The PDK used here is ASAP7 with modified .lib files: the timing, capacitance and power values were changed, while the .lef, .gds and wire RC files are unchanged. All results below are for the modified .lib, and differ from what the original PDK gives.

[config.mk]
export PLATFORM = asap7
export DESIGN_NAME = ripple_count_capture
export DESIGN_NICKNAME = d
export VERILOG_FILES = /design/src/rtl/ripple_count_capture.sv
export SDC_FILE = /design/constraint.sdc
export NUM_CORES = 1
export LEC_CHECK = 0
export ABC_AREA = 1
export BC_NLDM_LIB_FILES = /design/modified/asap7sc7p5t_AO_RVT_FF_nldm_211120.lib /design/modified/asap7sc7p5t_INVBUF_RVT_FF_nldm_220122.lib /design/modified/asap7sc7p5t_OA_RVT_FF_nldm_211120.lib /design/modified/asap7sc7p5t_SIMPLE_RVT_FF_nldm_211120.lib /design/modified/asap7sc7p5t_SEQ_RVT_FF_nldm_220123.lib
export BUFFER_PORTS_ARGS = -buffer_cell BUFx2_ASAP7_75t_R
export CAP_MARGIN = 20
export CELL_PAD_IN_SITES_DETAIL_PLACEMENT = 0
export CELL_PAD_IN_SITES_GLOBAL_PLACEMENT = 1
export CORE_ASPECT_RATIO = 0.7
export CORE_MARGIN = 2.5
export CORE_UTILIZATION = 47
export CORNER = BC
export CTS_BUF_LIST = BUFx2_ASAP7_75t_R
export DETAILED_ROUTE_END_ITERATION = 12
export PLACE_DENSITY_LB_ADDON = 0.15
export RECOVER_POWER = 100
export REMOVE_ABC_BUFFERS = 1
export SYNTH_ARGS = -nofsm -noshare
export SYNTH_HDL_FRONTEND = slang
export SYNTH_SLANG_ARGS = --single-unit
[constraint.sdc]
# times in ps, capacitances in fF
create_clock -name clk -period 450 [get_ports clk]
set_input_delay 90 -clock clk [delete_from_list [all_inputs] [get_ports clk]]
set_output_delay 90 -clock clk [all_outputs]
set_load 0.5 [all_outputs]
[src/rtl/ripple_count_capture.sv]
// ripple_count_capture: brings the q bus of a 4-bit asynchronous ripple
// down-counter into the clk domain, filters ripple transients, follows
// single-step decrements and extends the count with a wrap-tracking upper part.
module ripple_count_capture #(
  parameter int unsigned STABLE_CYC = 3,
  parameter int unsigned WIDTH      = 16
) (
  input  logic             clk,
  input  logic             rst,
  input  logic [3:0]       cnt_in,
  input  logic             en,
  input  logic             clr_err,
  output logic [WIDTH-1:0] count_out,
  output logic             step_pulse,
  output logic             underflow_pulse,
  output logic             skip_pulse,
  output logic             err
);

  typedef enum logic [1:0] {
    TRACK,
    HOLD,
    RESYNC
  } state_t;

  localparam logic [3:0]       STAB_MAX = 4'(STABLE_CYC);
  // Acceptance fires on the edge where stab_cnt becomes STABLE_CYC-1, so the
  // pre-edge count is STABLE_CYC-2; STABLE_CYC==1 accepts on the first equal edge.
  localparam logic [3:0]       ACC_AT   = (STABLE_CYC > 1) ? 4'(STABLE_CYC - 2) : 4'd0;
  localparam logic [WIDTH-5:0] EXT_ONE  = (WIDTH-4)'(1);

  logic [3:0]       s1, s2, s2_prev;
  logic [3:0]       stab_cnt;
  logic [3:0]       settled;
  logic [WIDTH-5:0] ext;
  state_t           state;
  logic             step_q, under_q, skip_q, err_q;

  logic             stable;
  logic             accept;
  logic [3:0]       v;
  logic [3:0]       d;

  assign stable = (s2 == s2_prev);
  assign accept = stable && (stab_cnt == ACC_AT);
  assign v      = s2;
  assign d      = settled - v;

  // Two-flop synchroniser plus one history stage for the stability compare.
  always_ff @(posedge clk) begin
    if (rst) begin
      s1      <= '1;
      s2      <= '1;
      s2_prev <= '1;
    end else begin
      s1      <= cnt_in;
      s2      <= s1;
      s2_prev <= s2;
    end
  end

  // Stability filter: counts consecutive equal samples, saturating.
  always_ff @(posedge clk) begin
    if (rst) begin
      stab_cnt <= '0;
    end else if (!stable) begin
      stab_cnt <= '0;
    end else if (stab_cnt != STAB_MAX) begin
      stab_cnt <= stab_cnt + 4'd1;
    end
  end

  // Tracking state machine with registered count, pulses and sticky error.
  always_ff @(posedge clk) begin
    if (rst) begin
      state   <= TRACK;
      settled <= '1;
      ext     <= '1;
      step_q  <= 1'b0;
      under_q <= 1'b0;
      skip_q  <= 1'b0;
      err_q   <= 1'b0;
    end else begin
      step_q  <= 1'b0;
      under_q <= 1'b0;
      skip_q  <= 1'b0;
      if (clr_err) begin
        err_q <= 1'b0;
      end
      case (state)
        TRACK: begin
          if (!en) begin
            state <= HOLD;
          end else if (accept && (d != 4'd0)) begin
            settled <= v;
            if (d == 4'd1) begin
              step_q <= 1'b1;
              if (settled == 4'd0) begin
                under_q <= 1'b1;
                ext     <= ext - EXT_ONE;
              end
            end else begin
              // Set overrides a same-edge clr_err.
              skip_q <= 1'b1;
              err_q  <= 1'b1;
            end
          end
        end
        HOLD: begin
          if (en) begin
            state <= RESYNC;
          end
        end
        RESYNC: begin
          if (!en) begin
            state <= HOLD;
          end else if (accept) begin
            settled <= v;
            state   <= TRACK;
          end
        end
        default: state <= TRACK;
      endcase
    end
  end

  assign count_out       = {ext, settled};
  assign step_pulse      = step_q;
  assign underflow_pulse = under_q;
  assign skip_pulse      = skip_q;
  assign err             = err_q;

endmodule

[asap7_excerpts/config.mk]
# From asap7/config.mk (excerpt)
# The design's config.mk overrides what is set with ?=.
export DONT_USE_CELLS          = *x1p*_ASAP7* *xp*_ASAP7*
export DONT_USE_CELLS          += SDF* ICG*
export IO_PLACER_H             ?= M4
export IO_PLACER_V             ?= M5
export PLACE_DENSITY ?= 0.60
export MIN_ROUTING_LAYER       ?= M2
export MIN_CLK_ROUTING_LAYER   ?= M4
export MAX_ROUTING_LAYER       ?= M7
[asap7_excerpts/tech.lef]
# From asap7/lef/asap7_tech_1x_201209.lef (excerpt)
LAYER M1
  TYPE ROUTING ;
  DIRECTION VERTICAL ;
  PITCH 0.036 ;
  WIDTH 0.018 ;
END M1
LAYER M2
  TYPE ROUTING ;
  DIRECTION HORIZONTAL ;
  WIDTH 0.018 ;
  PITCH 0.045 0.036 ;
END M2
LAYER M3
  TYPE ROUTING ;
  DIRECTION VERTICAL ;
  PITCH 0.036 ;
  WIDTH 0.018 ;
END M3
LAYER M4
  TYPE ROUTING ;
  DIRECTION HORIZONTAL ;
  PITCH 0.048 ;
  WIDTH 0.024 ;
END M4
LAYER M5
  TYPE ROUTING ;
  DIRECTION VERTICAL ;
  PITCH 0.048 ;
  WIDTH 0.024 ;
END M5
LAYER M6
  TYPE ROUTING ;
  DIRECTION HORIZONTAL ;
  PITCH 0.064 ;
  WIDTH 0.032 ;
END M6
LAYER M7
  TYPE ROUTING ;
  DIRECTION VERTICAL ;
  PITCH 0.064 ;
  WIDTH 0.032 ;
  TYPE ROUTING ;
  DIRECTION VERTICAL ;
END M7
# From asap7/lef/asap7sc7p5t_28_R_1x_220121a.lef (excerpt)
SITE asap7sc7p5t
  CLASS CORE ;
  SIZE 0.054 BY 0.270 ;
END asap7sc7p5t
[asap7_excerpts/setRC.tcl]
# From asap7/setRC.tcl (excerpt)
# kohm/um and fF/um, for estimates until the routed wires are extracted.
set_layer_rc -layer M2 -resistance 4.62311E-02 -capacitance 1.84542E-01
set_layer_rc -layer M3 -resistance 3.63251E-02 -capacitance 1.53955E-01
set_layer_rc -layer M4 -resistance 2.03083E-02 -capacitance 1.89434E-01
set_layer_rc -layer M5 -resistance 1.93005E-02 -capacitance 1.71593E-01
set_layer_rc -layer M6 -resistance 1.18619E-02 -capacitance 1.76146E-01
set_layer_rc -layer M7 -resistance 1.25311E-02 -capacitance 1.47030E-01
set_wire_rc -signal -resistance 3.23151E-02 -capacitance 1.73323E-01
set_wire_rc -clock -resistance 5.13971E-02 -capacitance 1.44549E-01
[asap7_excerpts/modified/cells.lib]
/* modified .lib (not the original values) */
/* An excerpt, not the whole library; the values are the modified ones that the flow read. It holds,
   for a selection of cell families, the type with the most instances after synthesis of run 1. It
   also covers part of the worst setup path after layout of run 1. Some of that path's arcs have
   their delay table, with only the index points near the path's slews and loads. Where several
   tables fit an arc's edges, the slowest sets its delay; tables that set no delay on this path are
   left out. Further tables are examples, with their first few index points only. Units and nominal
   conditions, the same in each file, are given once. Everything else is left out. */
/* /design/modified/asap7sc7p5t_AO_RVT_FF_nldm_211120.lib (modified) */
library (asap7sc7p5t_AO_RVT_FF_nldm_211120) {
  delay_model : table_lookup;
  capacitive_load_unit (1,ff);
  leakage_power_unit : "1pW";
  time_unit : "1ps";
  voltage_unit : "1V";
  nom_voltage : 0.77;
  lu_table_template (delay_template_7x7_x1) {
    variable_1 : input_net_transition;
    variable_2 : total_output_net_capacitance;
  }
  cell (AOI21x1_ASAP7_75t_R) {
    area : 0.11664;
    leakage_power () {
      value : 62.2103;
    }
    pin (Y) {
      direction : output;
      function : "(!A1 * !B) + (!A2 * !B)";
      timing () {
        related_pin : "A1";
        timing_sense : negative_unate;
        timing_type : combinational;
        cell_rise (delay_template_7x7_x1) {
          index_1 ("5, 10, 20");
          index_2 ("0.36, 0.72");
          values ( \
            "7.63922, 8.96559", \
            "8.84269, 10.3172", \
            "10.4892, 12.1871" \
          );
        }
      }
    }
    pin (A1) {
      direction : input;
      capacitance : 1.37617;
      rise_capacitance : 1.35784;
      fall_capacitance : 1.37617;
    }
    pin (A2) {
      direction : input;
      capacitance : 1.20964;
      rise_capacitance : 1.20861;
      fall_capacitance : 1.20964;
    }
    pin (B) {
      direction : input;
      capacitance : 1.3782;
      rise_capacitance : 1.3782;
      fall_capacitance : 1.37543;
    }
  }
}
/* /design/modified/asap7sc7p5t_INVBUF_RVT_FF_nldm_220122.lib (modified) */
library (asap7sc7p5t_INVBUF_RVT_FF_nldm_211120) {
  lu_table_template (delay_template_7x7_x1) {
    variable_1 : input_net_transition;
    variable_2 : total_output_net_capacitance;
  }
  power_lut_template (power_template_7x7_x1) {
    variable_1 : input_transition_time;
    variable_2 : total_output_net_capacitance;
  }
  cell (BUFx6f_ASAP7_75t_R) {
    area : 0.1458;
    leakage_power () {
      value : 169.605;
    }
    pin (Y) {
      direction : output;
      function : "A";
      timing () {
        related_pin : "A";
        timing_sense : positive_unate;
        timing_type : combinational;
        cell_rise (delay_template_7x7_x1) {
          index_1 ("5, 10");
          index_2 ("2.88, 5.76");
          values ( \
            "21.912, 25.2415", \
            "25.0002, 28.3128" \
          );
        }
      }
    }
    pin (A) {
      direction : input;
      capacitance : 1.0532;
      rise_capacitance : 1.0532;
      fall_capacitance : 1.0504;
    }
  }
  cell (INVx1_ASAP7_75t_R) {
    area : 0.04374;
    leakage_power () {
      value : 18.5912;
    }
    pin (Y) {
      direction : output;
      function : "!A";
      internal_power () {
        related_pin : "A";
        rise_power (power_template_7x7_x1) {
          index_1 ("5, 10, 20");
          index_2 ("0.72, 1.44, 2.88");
          values ( \
            "0.198265, 0.204194, 0.20906", \
            "0.190895, 0.194464, 0.198076", \
            "0.193469, 0.194864, 0.196027" \
          );
        }
      }
    }
    pin (A) {
      direction : input;
      capacitance : 0.526461;
      rise_capacitance : 0.526432;
      fall_capacitance : 0.526461;
    }
  }
  cell (INVx2_ASAP7_75t_R) {
    area : 0.05832;
    pin (Y) {
      direction : output;
      function : "!A";
      timing () {
        related_pin : "A";
        timing_sense : negative_unate;
        timing_type : combinational;
        cell_fall (delay_template_7x7_x1) {
          index_1 ("40, 80");
          index_2 ("2.88, 5.76, 11.52");
          values ( \
            "20.2045, 29.4022, 43.1752", \
            "25.5187, 37.7432, 56.5698" \
          );
        }
      }
    }
    pin (A) {
      direction : input;
      capacitance : 1.01675;
      rise_capacitance : 1.01601;
      fall_capacitance : 1.01675;
    }
  }
}
/* /design/modified/asap7sc7p5t_OA_RVT_FF_nldm_211120.lib (modified) */
library (asap7sc7p5t_OA_RVT_FF_nldm_211120) {
  lu_table_template (delay_template_7x7_x1) {
    variable_1 : input_net_transition;
    variable_2 : total_output_net_capacitance;
  }
  cell (OAI21x1_ASAP7_75t_R) {
    area : 0.11664;
    leakage_power () {
      value : 51.2818;
    }
    pin (Y) {
      direction : output;
      function : "(!A1 * !A2) + (!B)";
      timing () {
        related_pin : "A2";
        timing_sense : negative_unate;
        timing_type : combinational;
        cell_fall (delay_template_7x7_x1) {
          index_1 ("20, 40, 80, 160");
          index_2 ("1.44, 2.88, 5.76");
          values ( \
            "12.2866, 16.173, 23.4245", \
            "14.9773, 19.5762, 27.6205", \
            "18.2928, 24.148, 33.9609", \
            "22.1438, 29.8777, 42.5961" \
          );
        }
      }
    }
    pin (A1) {
      direction : input;
      capacitance : 1.12768;
      rise_capacitance : 1.12768;
      fall_capacitance : 1.11468;
    }
    pin (A2) {
      direction : input;
      capacitance : 0.981817;
      rise_capacitance : 0.980625;
      fall_capacitance : 0.981817;
    }
    pin (B) {
      direction : input;
      capacitance : 1.25479;
      rise_capacitance : 1.25423;
      fall_capacitance : 1.25479;
    }
  }
}
/* /design/modified/asap7sc7p5t_SIMPLE_RVT_FF_nldm_211120.lib (modified) */
library (asap7sc7p5t_SIMPLE_RVT_FF_nldm_250407) {
  lu_table_template (delay_template_7x7) {
    variable_1 : input_net_transition;
    variable_2 : total_output_net_capacitance;
  }
  power_lut_template (power_template_7x7) {
    variable_1 : input_transition_time;
    variable_2 : total_output_net_capacitance;
  }
  cell (AND3x1_ASAP7_75t_R) {
    area : 0.08748;
    cell_leakage_power : 38.6894;
    leakage_power () {
      value : 38.6894;
    }
    pin (Y) {
      direction : output;
      function : "(A * B * C)";
      timing () {
        related_pin : "A";
        timing_sense : positive_unate;
        timing_type : combinational;
        cell_rise (delay_template_7x7) {
          index_1 ("5, 10");
          index_2 ("0.72, 1.44");
          values ( \
            "23.0895, 26.8422", \
            "24.9303, 28.662" \
          );
        }
      }
    }
    pin (A) {
      direction : input;
      capacitance : 0.496525;
      rise_capacitance : 0.495841;
      fall_capacitance : 0.496525;
    }
    pin (B) {
      direction : input;
      capacitance : 0.46546;
      rise_capacitance : 0.46546;
      fall_capacitance : 0.45697;
    }
    pin (C) {
      direction : input;
      capacitance : 0.490517;
      rise_capacitance : 0.490517;
      fall_capacitance : 0.481443;
    }
  }
  cell (FAx1_ASAP7_75t_R) {
    area : 0.20412;
    cell_leakage_power : 155.61;
    leakage_power () {
      value : 155.61;
    }
    pin (CON) {
      direction : output;
      function : "(!A * !B) + (!A * !CI) + (!B * !CI)";
    }
    pin (SN) {
      direction : output;
      function : "(A * B * !CI) + (A * !B * CI) + (!A * B * CI) + (!A * !B * !CI)";
      timing () {
        related_pin : "CON";
        timing_sense : negative_unate;
        timing_type : combinational_fall;
        when : "(A * B * !CI)";
        cell_fall (delay_template_7x7) {
          index_1 ("40, 80");
          index_2 ("0.72, 1.44");
          values ( \
            "28.3484, 36.5603", \
            "35.2973, 46.1937" \
          );
        }
      }
    }
    pin (A) {
      direction : input;
      capacitance : 1.81852;
      rise_capacitance : 1.81852;
      fall_capacitance : 1.81685;
    }
    pin (B) {
      direction : input;
      capacitance : 1.99536;
      rise_capacitance : 1.99245;
      fall_capacitance : 1.99536;
    }
    pin (CI) {
      direction : input;
      capacitance : 1.46965;
      rise_capacitance : 1.46765;
      fall_capacitance : 1.46965;
    }
  }
  cell (NAND2x1_ASAP7_75t_R) {
    area : 0.08748;
    cell_leakage_power : 77.4042;
    leakage_power () {
      value : 77.4042;
    }
    pin (Y) {
      direction : output;
      function : "(!A) + (!B)";
    }
    pin (A) {
      direction : input;
      capacitance : 0.820025;
      rise_capacitance : 0.820025;
      fall_capacitance : 0.794436;
    }
    pin (B) {
      direction : input;
      capacitance : 0.821218;
      rise_capacitance : 0.819994;
      fall_capacitance : 0.821218;
    }
  }
  cell (NAND2x2_ASAP7_75t_R) {
    area : 0.1458;
    pin (Y) {
      direction : output;
      function : "(!A) + (!B)";
      timing () {
        related_pin : "A";
        timing_sense : negative_unate;
        timing_type : combinational;
        cell_rise (delay_template_7x7) {
          index_1 ("10, 20, 40");
          index_2 ("1.44, 2.88, 5.76");
          values ( \
            "14.2099, 17.2953, 23.2862", \
            "18.5823, 22.2754, 28.5257", \
            "24.8936, 29.6433, 37.7937" \
          );
        }
      }
    }
    pin (A) {
      direction : input;
      capacitance : 1.59531;
      rise_capacitance : 1.59531;
      fall_capacitance : 1.5475;
    }
    pin (B) {
      direction : input;
      capacitance : 1.68854;
      rise_capacitance : 1.68564;
      fall_capacitance : 1.68854;
    }
  }
  cell (NAND3x2_ASAP7_75t_R) {
    area : 0.2916;
    pin (Y) {
      direction : output;
      function : "(!A) + (!B) + (!C)";
      timing () {
        related_pin : "B";
        timing_sense : negative_unate;
        timing_type : combinational;
        cell_rise (delay_template_7x7) {
          index_1 ("40, 80");
          index_2 ("5.76, 11.52, 23.04");
          values ( \
            "40.7795, 53.7578, 77.4803", \
            "54.9442, 71.6853, 98.6959" \
          );
        }
      }
    }
    pin (A) {
      direction : input;
      capacitance : 2.19724;
      rise_capacitance : 2.18953;
      fall_capacitance : 2.19724;
    }
    pin (B) {
      direction : input;
      capacitance : 2.14391;
      rise_capacitance : 2.14391;
      fall_capacitance : 2.07569;
    }
    pin (C) {
      direction : input;
      capacitance : 1.98915;
      rise_capacitance : 1.98915;
      fall_capacitance : 1.91522;
    }
  }
  cell (NOR2x1_ASAP7_75t_R) {
    area : 0.08748;
    cell_leakage_power : 53.2126;
    leakage_power () {
      value : 53.2126;
    }
    pin (Y) {
      direction : output;
      function : "(!A * !B)";
      internal_power () {
        related_pin : "B";
        rise_power (power_template_7x7) {
          index_1 ("5, 10, 20");
          index_2 ("0.72, 1.44");
          values ( \
            "0.676021, 0.691644", \
            "0.658651, 0.671608", \
            "0.655582, 0.662156" \
          );
        }
      }
    }
    pin (A) {
      direction : input;
      capacitance : 1.08944;
      rise_capacitance : 1.05275;
      fall_capacitance : 1.08944;
    }
    pin (B) {
      direction : input;
      capacitance : 1.10419;
      rise_capacitance : 1.10419;
      fall_capacitance : 1.10223;
    }
  }
  cell (NOR3x1_ASAP7_75t_R) {
    area : 0.16038;
    pin (Y) {
      direction : output;
      function : "(!A * !B * !C)";
      timing () {
        related_pin : "C";
        timing_sense : negative_unate;
        timing_type : combinational;
        cell_fall (delay_template_7x7) {
          index_1 ("40, 80");
          index_2 ("2.88, 5.76, 11.52");
          values ( \
            "30.6025, 39.8348, 56.3479", \
            "40.2598, 52.2191, 71.6573" \
          );
        }
      }
    }
    pin (A) {
      direction : input;
      capacitance : 1.43523;
      rise_capacitance : 1.43523;
      fall_capacitance : 1.43052;
    }
    pin (B) {
      direction : input;
      capacitance : 1.39649;
      rise_capacitance : 1.34722;
      fall_capacitance : 1.39649;
    }
    pin (C) {
      direction : input;
      capacitance : 1.3572;
      rise_capacitance : 1.30257;
      fall_capacitance : 1.3572;
    }
  }
  cell (OR2x2_ASAP7_75t_R) {
    area : 0.08748;
    cell_leakage_power : 69.4194;
    leakage_power () {
      value : 69.4194;
    }
    pin (Y) {
      direction : output;
      function : "(A) + (B)";
      timing () {
        related_pin : "A";
        timing_sense : positive_unate;
        timing_type : combinational;
        cell_rise (delay_template_7x7) {
          index_1 ("5, 10");
          index_2 ("1.44, 2.88, 5.76");
          values ( \
            "19.4258, 22.629, 28.2759", \
            "21.5484, 24.7433, 30.4006" \
          );
        }
      }
    }
    pin (A) {
      direction : input;
      capacitance : 0.608566;
      rise_capacitance : 0.595202;
      fall_capacitance : 0.608566;
    }
    pin (B) {
      direction : input;
      capacitance : 0.606365;
      rise_capacitance : 0.606365;
      fall_capacitance : 0.605759;
    }
  }
  cell (XOR2x2_ASAP7_75t_R) {
    area : 0.16038;
    cell_leakage_power : 88.3232;
    leakage_power () {
      value : 88.3232;
    }
    pin (Y) {
      direction : output;
      function : "(A * !B) + (!A * B)";
      timing () {
        related_pin : "A";
        timing_sense : non_unate;
        timing_type : combinational;
        cell_rise (delay_template_7x7) {
          index_1 ("5, 10");
          index_2 ("1.44, 2.88, 5.76");
          values ( \
            "31.2163, 34.7099, 40.6572", \
            "33.1992, 36.6984, 42.6445" \
          );
        }
      }
    }
    pin (A) {
      direction : input;
      capacitance : 0.866369;
      rise_capacitance : 0.799286;
      fall_capacitance : 0.866369;
    }
    pin (B) {
      direction : input;
      capacitance : 0.941114;
      rise_capacitance : 0.941114;
      fall_capacitance : 0.935424;
    }
  }
}
/* /design/modified/asap7sc7p5t_SEQ_RVT_FF_nldm_220123.lib (modified) */
library (asap7sc7p5t_SEQ_RVT_FF_nldm_220123) {
  lu_table_template (delay_template_7x7) {
    variable_1 : input_net_transition;
    variable_2 : total_output_net_capacitance;
  }
  power_lut_template (passive_power_template_7x1) {
    variable_1 : input_transition_time;
  }
  cell (DFFHQNx1_ASAP7_75t_R) {
    area : 0.2916;
    leakage_power () {
      value : 93.4328;
    }
    pin (QN) {
      direction : output;
      function : "IQN";
      timing () {
        related_pin : "CLK";
        timing_sense : non_unate;
        timing_type : rising_edge;
        cell_rise (delay_template_7x7) {
          index_1 ("40, 80");
          index_2 ("1.44, 2.88");
          values ( \
            "84.9307, 95.2195", \
            "94.0475, 104.338" \
          );
        }
      }
    }
    pin (CLK) {
      direction : input;
      capacitance : 0.422828;
      rise_capacitance : 0.419134;
      fall_capacitance : 0.422828;
      internal_power () {
        when : "(!D * !QN)";
        fall_power (passive_power_template_7x1) {
          index_1 ("5, 10");
          values ( \
            "1.34309, 1.33224" \
          );
        }
      }
    }
    pin (D) {
      direction : input;
      capacitance : 0.503293;
      rise_capacitance : 0.503293;
      fall_capacitance : 0.501597;
    }
    ff (IQN,IQNN) {
      clocked_on : "CLK";
      next_state : "!D";
    }
  }
}
# results with the modified .lib
# --- The excerpt's cells in the synthesized netlist of run 1 ---
synth_cell_usage:
  columns: ["lib_cell", "count", "area_um2"]
  rows:
  - ["INVx1", 49, 2.143]
  - ["DFFHQNx1", 38, 11.081]
  - ["NOR2x1", 32, 2.799]
  - ["NAND2x1", 21, 1.837]
  - ["OAI21x1", 17, 1.983]
  - ["AOI21x1", 13, 1.516]
  - ["NAND2x2", 12, 1.750]
  - ["AND3x1", 10, 0.875]
  - ["XOR2x2", 6, 0.962]
  - ["NOR3x1", 3, 0.481]
  - ["NAND3x2", 2, 0.583]
  - ["BUFx6f", 2, 0.292]
  - ["OR2x2", 2, 0.175]
  - ["FAx1", 1, 0.204]
  - ["INVx2", 1, 0.058]
  - ["types not in the excerpt (17)", 32, 3.907]
  - ["all cells", 241, 30.647]

# --- Worst setup path after layout of run 1, arc by arc ---
# With extracted wires. A load is pins plus wire; the timer also models wire resistance, so a delay can differ from the table's value at that load.
layout_path_start:
  path_type: "register -> register"
  launch_clock_arrival_ps: 74.4
layout_path_arcs:
  columns: ["lib_cell", "arc", "edge_in_out", "input_wire_delay_ps", "input_slew_ps", "fanout", "load_fF", "arc_delay_ps", "t_out_ps"]
  rows:
  - ["DFFHQNx1", "CLK->QN", "rise->rise", 0.0, 43.3, 3, 2.65, 94.3, 168.6]
  - ["INVx2", "A->Y", "rise->fall", 0.1, 46.7, 4, 3.86, 24.3, 193.1]
  - ["NOR2x1", "B->Y", "fall->rise", 0.2, 32.1, 2, 1.64, 17.6, 210.9]
  - ["INVx1", "A->Y", "rise->fall", 0.1, 22.8, 1, 1.52, 17.3, 228.2]
  - ["FAx1", "CI->CON", "fall->rise", 0.1, 21.0, 1, 1.51, 46.2, 274.5]
  - ["FAx1", "CON->SN", "rise->fall", 0.0, 78.5, 1, 0.85, 37.0, 311.5]
  - ["NAND2x1", "A->Y", "fall->rise", 0.0, 52.4, 2, 2.07, 37.0, 348.5]
  - ["NOR3x1", "C->Y", "rise->fall", 0.1, 40.9, 4, 6.75, 42.7, 391.3]
  - ["NAND3x2", "B->Y", "fall->rise", 0.7, 56.5, 7, 8.75, 53.5, 445.5]
  - ["OAI21x1", "A2->Y", "rise->fall", 1.9, 66.4, 1, 1.64, 17.9, 465.3]
  - ["NAND2x2", "A->Y", "fall->rise", 0.1, 23.7, 1, 0.73, 17.8, 483.3]
layout_path_end:
  arrival_time_ps: 483.3
  required_ps: 505.8
  setup_slack_ps: 22.5

# results with the modified .lib
==> results of run 1 <==
-- state kept, by name, indices dropped and copies added (netlist names), 2 cells and up --
signal,count
s2_prev,4
s2,4
settled,4
s1,4
state,2
stab_cnt,4
ext,12
-- cell type report --
| class | count | area [um2] | area share [%] |
|---|---|---|---|
| multi-input cells | 144 | 16.6 | 48.1 |
| flip-flops and latches | 38 | 11.1 | 32.1 |
| inverters | 53 | 2.45 | 7.11 |
| repair buffers | 32 | 2.36 | 6.85 |
| well taps | 48 | 1.40 | 4.06 |
| clock buffers | 7 | 0.510 | 1.48 |
| clock inverters | 1 | 0.0729 | 0.212 |
-- worst paths after layout --
path / slack [ps] / endpoint / cells past startpoint / start
worst max-delay path: 22 / ext[3] / 9 / settled[0]
worst min-delay path: 23 / s1[3] / 3 / cnt_in[3]
worst max register to register: 22 / ext[3] / 9 / settled[0]
worst min register to register: 61 / s2[3] / 1 / s1[3]
-- per-stage QoR --
step           cell area (um2)  hold slack [ps]  utilization (%)  cells
2_1_floorplan             30.0             55.0                -    235
3_3_place_gp              33.8             55.2             54.3    315
3_5_place_dp              33.8             55.5             54.3    315
4_1_cts                   34.4             20.8             55.2    323
5_1_grt                   34.5             17.4             55.3    323
6_report                  34.5             23.1             55.3    323
-- critical path, cell delays in order, from the launching register on --
cell and delay, ps:
DFFHQNx1_ASAP7_75t_R 94, INVx2_ASAP7_75t_R 24, NOR2x1_ASAP7_75t_R 18, INVx1_ASAP7_75t_R 17, FAx1_ASAP7_75t_R 83, NAND2x1_ASAP7_75t_R 37, NOR3x1_ASAP7_75t_R 43, NAND3x2_ASAP7_75t_R 54
OAI21x1_ASAP7_75t_R 18, NAND2x2_ASAP7_75t_R 18
-- logic make-up (layout without fill, tap and decap cells) --
logic type,after synthesis,count (layout),share of synthesized area [%]
AND/OR/NAND/NOR,94,94,33.2
AO/OA/AOI/OAI,40,40,15.1
flip-flops,38,38,36.2
adder cells (fa/ha/maj),1,1,0.666
XOR/XNOR,9,9,4.76
buffers and inverters,59,93,10.1
-- power breakdown --
part / switching, uW / leakage, uW / internal (uW)
logic: 21.6 / 0.0127 / 20.9
clock network: 35.9 / 0.000226 / 40.4
registers: 2.64 / 0.00323 / 240
-- synthesized netlist by cell type (2+ instances only) --
cell	number	share of area [%]
XNOR2x2_ASAP7_75t_R	2	1.0
OAI21x1_ASAP7_75t_R	17	6.5
OR2x2_ASAP7_75t_R	2	0.57
NOR2x2_ASAP7_75t_R	3	1.4
NOR3x1_ASAP7_75t_R	3	1.6
NOR2x1_ASAP7_75t_R	32	9.1
BUFx4_ASAP7_75t_R	2	0.67
AOI21x1_ASAP7_75t_R	13	4.9
BUFx6f_ASAP7_75t_R	2	0.95
NAND2x2_ASAP7_75t_R	12	5.7
OAI22x1_ASAP7_75t_R	2	0.95
NAND3x1_ASAP7_75t_R	6	3.1
INVx4_ASAP7_75t_R	2	0.57
NAND2x1_ASAP7_75t_R	21	6.0
AND3x1_ASAP7_75t_R	10	2.9
INVx1_ASAP7_75t_R	49	7.0
DFFHQNx1_ASAP7_75t_R	38	36
NAND3x2_ASAP7_75t_R	2	1.9
AO21x1_ASAP7_75t_R	5	1.4
XOR2x2_ASAP7_75t_R	6	3.1
-- metal layers --
metal	up-vias	part of all wire [%]
M7	-	0
M1	790	-
M3	54	39
M6	0	0
M5	0	2.4
M2	957	49
M4	17	9.9
-- repair_timing --
| action | CTS | global route |
|---|---|---|
| hold endpoints to repair | 0 | 0 |
| gates resized for setup | 0 | 1 |
| endpoints found under the setup margin | 0 | 5 |
==> run summary, run 1 <==
==========================================================================================
Commonest non-fill, non-tap cells in the layout                               49 x INVx1_ASAP7_75t_R, 38 x DFFHQNx1_ASAP7_75t_R, 37 x BUFx2_ASAP7_75t_R
Full die area                                                                      172 um2
Filler Cells Inserted                                                                  351
Top FF cell, synth                                                            DFFHQNx1_ASAP7_75t_R
Worst slack at placement                                                           27.4 ps
RSZ-0062 raised after global routing                                                 false
CTS buffer count                                                                         5
Avg Cell Area, Syn                                                               0.127 um2
M4 Resource Use GR                                                                   2.57%
Master cell of the clock root buffer                                          BUFx2_ASAP7_75t_R
Layout area overhead                                                                 12.5%
Pwr/cell area                                                                 10500 nW/um2
Highest-utilization routing layer at the global route stage                             M2
Starting density of the core                                                         49.2%
Worst voltage drop across the vdd grid                                           0.00234 V
Kind of start point of the critical path                                         flip-flop
Half-perimeter wire length after placement                                          406 um
Wire length of the first global-routing pass                                        807 um
Die Ht                                                                             11.8 um
Number of antenna cells inserted                                                         0
Number of nets with antenna violations after detailed routing                            0
Number of warning messages in the yosys log                                              1
Wire length per cell after detailed routing                                        1.53 um
Routed M2 length                                                                    240 um
M2 capacity usage during global routing                                              9.04%
Type of destination of the critical path                                         flip-flop
Most common cell after layout, fill and taps aside                            INVx1_ASAP7_75t_R
Upper clock frequency limit                                                       2.34 GHz
Async set-or-reset flop fraction in the synthesized netlist                             0%
Clock latency at the later pin of the worst-skew pair                                75 ps
Clock tree from TritonCTS                                                             done
Vias in the first global route                                                        1686
Fraction of the yosys area taken by sequential cells                                 36.2%
Clock tree sinks                                                                        38
Maximum capacitance violations                                                           0
# Post-CTS Setup Buffers                                                                 0
Final hold violation count                                                               0
Final sum of negative setup slack                                                     0 ps
Gate count of the mapped netlist                                                       241
Clock edge transition at the registers on the reported setup and hold paths          43 ps
Path type of the worst min-delay path                                            in -> reg
Grt ovf                                                                                  0
Area inside the core boundary                                                     62.3 um2
Routed length on M4                                                                  49 um
Total of buffers placed on input and output ports                                       27
Drc violations                                                                           0
Setup Viol. Count Final                                                                  0
Number of top-level pins                                                                28
Leakage                                                                          0.0161 uW
Clock Path Buffers                                                                       2
Worst Max-Slew Pin Slew                                                             147 ps
Global-route usage over all layers                                                   3.71%
TritonRoute pass-1 iters                                                                 2
Pwr Total                                                                           362 uW
Drt first-iter violations                                                                9
WL final                                                                            494 um
Routed length on M3                                                                 192 um
Largest clock skew in the final design                                             5.09 ps
Required time of the critical path                                                  506 ps
Quantity of hold-fixing buffers added after cts                                          0
Die Width                                                                          14.7 um
M3 GRT Util                                                                          5.56%
Site row count                                                                          24
Worst rel slew slack                                                                 54.2%
Post-synthesis cell area                                                          30.6 um2
Routed via count                                                                      1818
Layout cell share with drive strength beyond 1                                       27.3%
Clock period minus worst slack                                                      428 ps
Final clock period utilization by the worst path                                     95.0%
Number of slew-limit violations in the final report                                      0
Via density                                                                           5.63
Placer congestion estimate                                                           0.526
Final net count                                                                        283
Flip-flop and latch count after synthesis                                               38
Number of distinct library cells after synthesis                                        32
Setup slack after layout                                                           22.5 ps
Result of the run                                                                completed
Setup Crit Path Kind                                                            reg -> reg
Number of levels in the clock H-tree                                                     2
Data arrival, critical path                                                         483 ps
Largest fanout on the critical path                                                      7
Maximum number of pins on one net before global-route repair                            16
==========================================================================================
Power figures use the tool's default switching activity.
==> run 2: changes to the inputs <==
CORE_UTILIZATION = 51   (was 47)
clock period = 524 ps   (was 450 ps; I/O delays follow)
# results with the modified .lib
==> run summary, run 2 (synthesis gave the netlist of run 1 again) <==
==========================================================================================
Maximum capacitance violations                                                           0   unchanged
Die Ht                                                                             11.5 um   was 11.8 um
Kind of start point of the critical path                                         flip-flop   unchanged
Clock tree sinks                                                                        38   unchanged
Number of top-level pins                                                                28   unchanged
Drc violations                                                                           0   unchanged
Commonest non-fill, non-tap cells in the layout                               51 x INVx1_ASAP7_75t_R, 38 x DFFHQNx1_ASAP7_75t_R, 34 x NOR2x1_ASAP7_75t_R, 34 x BUFx2_ASAP7_75t_R, 22 x NAND2x1_ASAP7_75t_R   was 49 x INVx1_ASAP7_75t_R, 38 x DFFHQNx1_ASAP7_75t_R, 37 x BUFx2_ASAP7_75t_R
Final sum of negative setup slack                                                     0 ps   unchanged
Number of levels in the clock H-tree                                                     2   unchanged
Half-perimeter wire length after placement                                          394 um   was 406 um
Drt first-iter violations                                                               23   was 9
Worst rel slew slack                                                                 56.3%   was 54.2%
Clock Path Buffers                                                                       2   unchanged
Clock period minus worst slack                                                      461 ps   was 428 ps
Path type of the worst min-delay path                                            in -> reg   unchanged
Maximum number of pins on one net before global-route repair                            16   unchanged
Pwr/cell area                                                                  9080 nW/um2   was 10500 nW/um2
TritonRoute pass-1 iters                                                                 3   was 2
Master cell of the clock root buffer                                          BUFx2_ASAP7_75t_R   unchanged
RSZ-0062 raised after global routing                                                 false   unchanged
Clock edge transition at the registers on the reported setup and hold paths          45 ps   was 43 ps
Type of destination of the critical path                                         flip-flop   unchanged
Final net count                                                                        280   was 283
Data arrival, critical path                                                         537 ps   was 483 ps
Count of placed standard cells in the final layout, fillers left out                   318   was 323
Top Layer Used                                                                          M5   unchanged
Layout area overhead                                                                 9.90%   was 12.5%
Final hold violation count                                                               0   unchanged
Result of the run                                                                completed   unchanged
Starting density of the core                                                         53.8%   was 49.2%
Clock tree from TritonCTS                                                             done   unchanged
Placer congestion estimate                                                           0.532   was 0.526
Largest clock skew in the final design                                             4.40 ps   was 5.09 ps
Leakage                                                                          0.0156 uW   was 0.0161 uW
Sw power                                                                           53.2 uW   was 60.1 uW
Largest fanout on the critical path                                                      5   was 7
# Post-CTS Setup Buffers                                                                 0   unchanged
Part of the total power dissipated in combinational logic                            11.2%   was 11.7%
Routed length on M4                                                                  57 um   was 49 um
Internal cell power                                                                 253 uW   was 301 uW
Wire length per cell after detailed routing                                        1.47 um   was 1.53 um
Number of antenna cells inserted                                                         0   unchanged
Setup Viol. Count Final                                                                  0   unchanged
Worst Max-Slew Pin Slew                                                             140 ps   was 147 ps
Filler Cells Inserted                                                                  352   was 351
WL final                                                                            469 um   was 494 um
Quantity of hold-fixing buffers added after cts                                          0   unchanged
Clock latency at the later pin of the worst-skew pair                                77 ps   was 75 ps
Site row count                                                                          23   was 24
Flip-flop count of the largest register, all copies and words added                     12   unchanged
Area inside the core boundary                                                     57.0 um2   was 62.3 um2
Number of slew-limit violations in the final report                                      0   unchanged
Number of nets with antenna violations after detailed routing                            0   unchanged
Global-route usage over all layers                                                   3.71%   about the same
Hold Worst Slack                                                                   35.1 ps   was 23.1 ps
Proportion of power drawn by the clock network                                       20.3%   was 21.1%
Routed via count                                                                      1755   was 1818
Most common cell after layout, fill and taps aside                            INVx1_ASAP7_75t_R   unchanged
Via density                                                                           5.52   was 5.63
Required time of the critical path                                                  599 ps   was 506 ps
Vias in the first global route                                                        1675   was 1686
Cell count after placement                                                             310   was 315
Total of buffers placed on input and output ports                                       27   unchanged
Core utilization of the finished layout                                              59.1%   was 55.3%
Grt ovf                                                                                  0   unchanged
Wire length of the first global-routing pass                                        791 um   was 807 um
Sequential Power Share                                                               68.5%   was 67.2%
Die Width                                                                          14.3 um   was 14.7 um
Upper clock frequency limit                                                       2.17 GHz   was 2.34 GHz
PostCTS Resize Cnt                                                                       0   unchanged
CTS buffer count                                                                         5   unchanged
Full die area                                                                      164 um2   was 172 um2
Switching part of the total power                                                    17.4%   was 16.6%
Routed M2 length                                                                    217 um   was 240 um
Final clock period utilization by the worst path                                     88.0%   was 95.0%
Worst voltage drop across the vdd grid                                           0.00393 V   was 0.00234 V
Layout cell share with drive strength beyond 1                                       23.9%   was 27.3%
Setup Crit Path Kind                                                            reg -> reg   unchanged
Routed length on M3                                                                 185 um   was 192 um
Largest reg by FF count                                                                ext   unchanged
==========================================================================================
run 2: cell type report:
cell class / count / area (um2) / area share [%]
Multi-Input combinational cell: 144 / 16.2 / 48.0
Sequential cell: 38 / 11.1 / 32.9
Inverter: 53 / 2.41 / 7.14
Timing Repair Buffer: 29 / 2.11 / 6.28
Tap cell: 46 / 1.34 / 3.98
Clock buffer: 5 / 0.365 / 1.08
Clock inverter: 3 / 0.219 / 0.649
run 2: worst max-delay path: stages (launching register included):
cell                  delay, ps
DFFHQNx1_ASAP7_75t_R        103
INVx1_ASAP7_75t_R            51
FAx1_ASAP7_75t_R            104
NAND2x1_ASAP7_75t_R          41
NOR3x1_ASAP7_75t_R           35
NAND2x1_ASAP7_75t_R          41
NOR2x1_ASAP7_75t_R           42
NAND2x2_ASAP7_75t_R          28
NAND3x2_ASAP7_75t_R          11
run 2: metrics by stage:
step,cell area [um2],power [uW],setup WS [ps]
after floorplan,30.0,244,105
after global placement,33.5,252,90.5
after detailed placement,33.5,252,84.6
after CTS,34.1,308,73.4
after global routing,33.7,313,42.3
final,33.7,306,62.8
run 2: path summary, 6_finish.rpt:
kind / slack (ps) / cells after the start / to / from
setup / recovery: 63 / 8 / ext[11] / settled[1]
setup reg to reg: 63 / 8 / ext[11] / settled[1]
hold reg to reg: 60 / 1 / s2[2] / s1[2]
hold / removal: 35 / 3 / s1[2] / cnt_in[2]
run 2: metal layers:
metal | global-route usage (%) | vias up
M2 | 8.58 | 891
M1 | - | 787
M4 | 3.00 | 17
M7 | 0 | -
M6 | 0 | 0
M3 | 5.89 | 60
M5 | 0.802 | 0
run 2: power by group through the flow:
stage	sequential [uW]	clock, uW	combinational, uW
finish	209	62.1	34.4
global route	210	66.4	36.4
CTS	210	63.2	35.2
detailed placement	216	0	35.1
global placement	216	0	35.1
floorplan	216	0	27.7
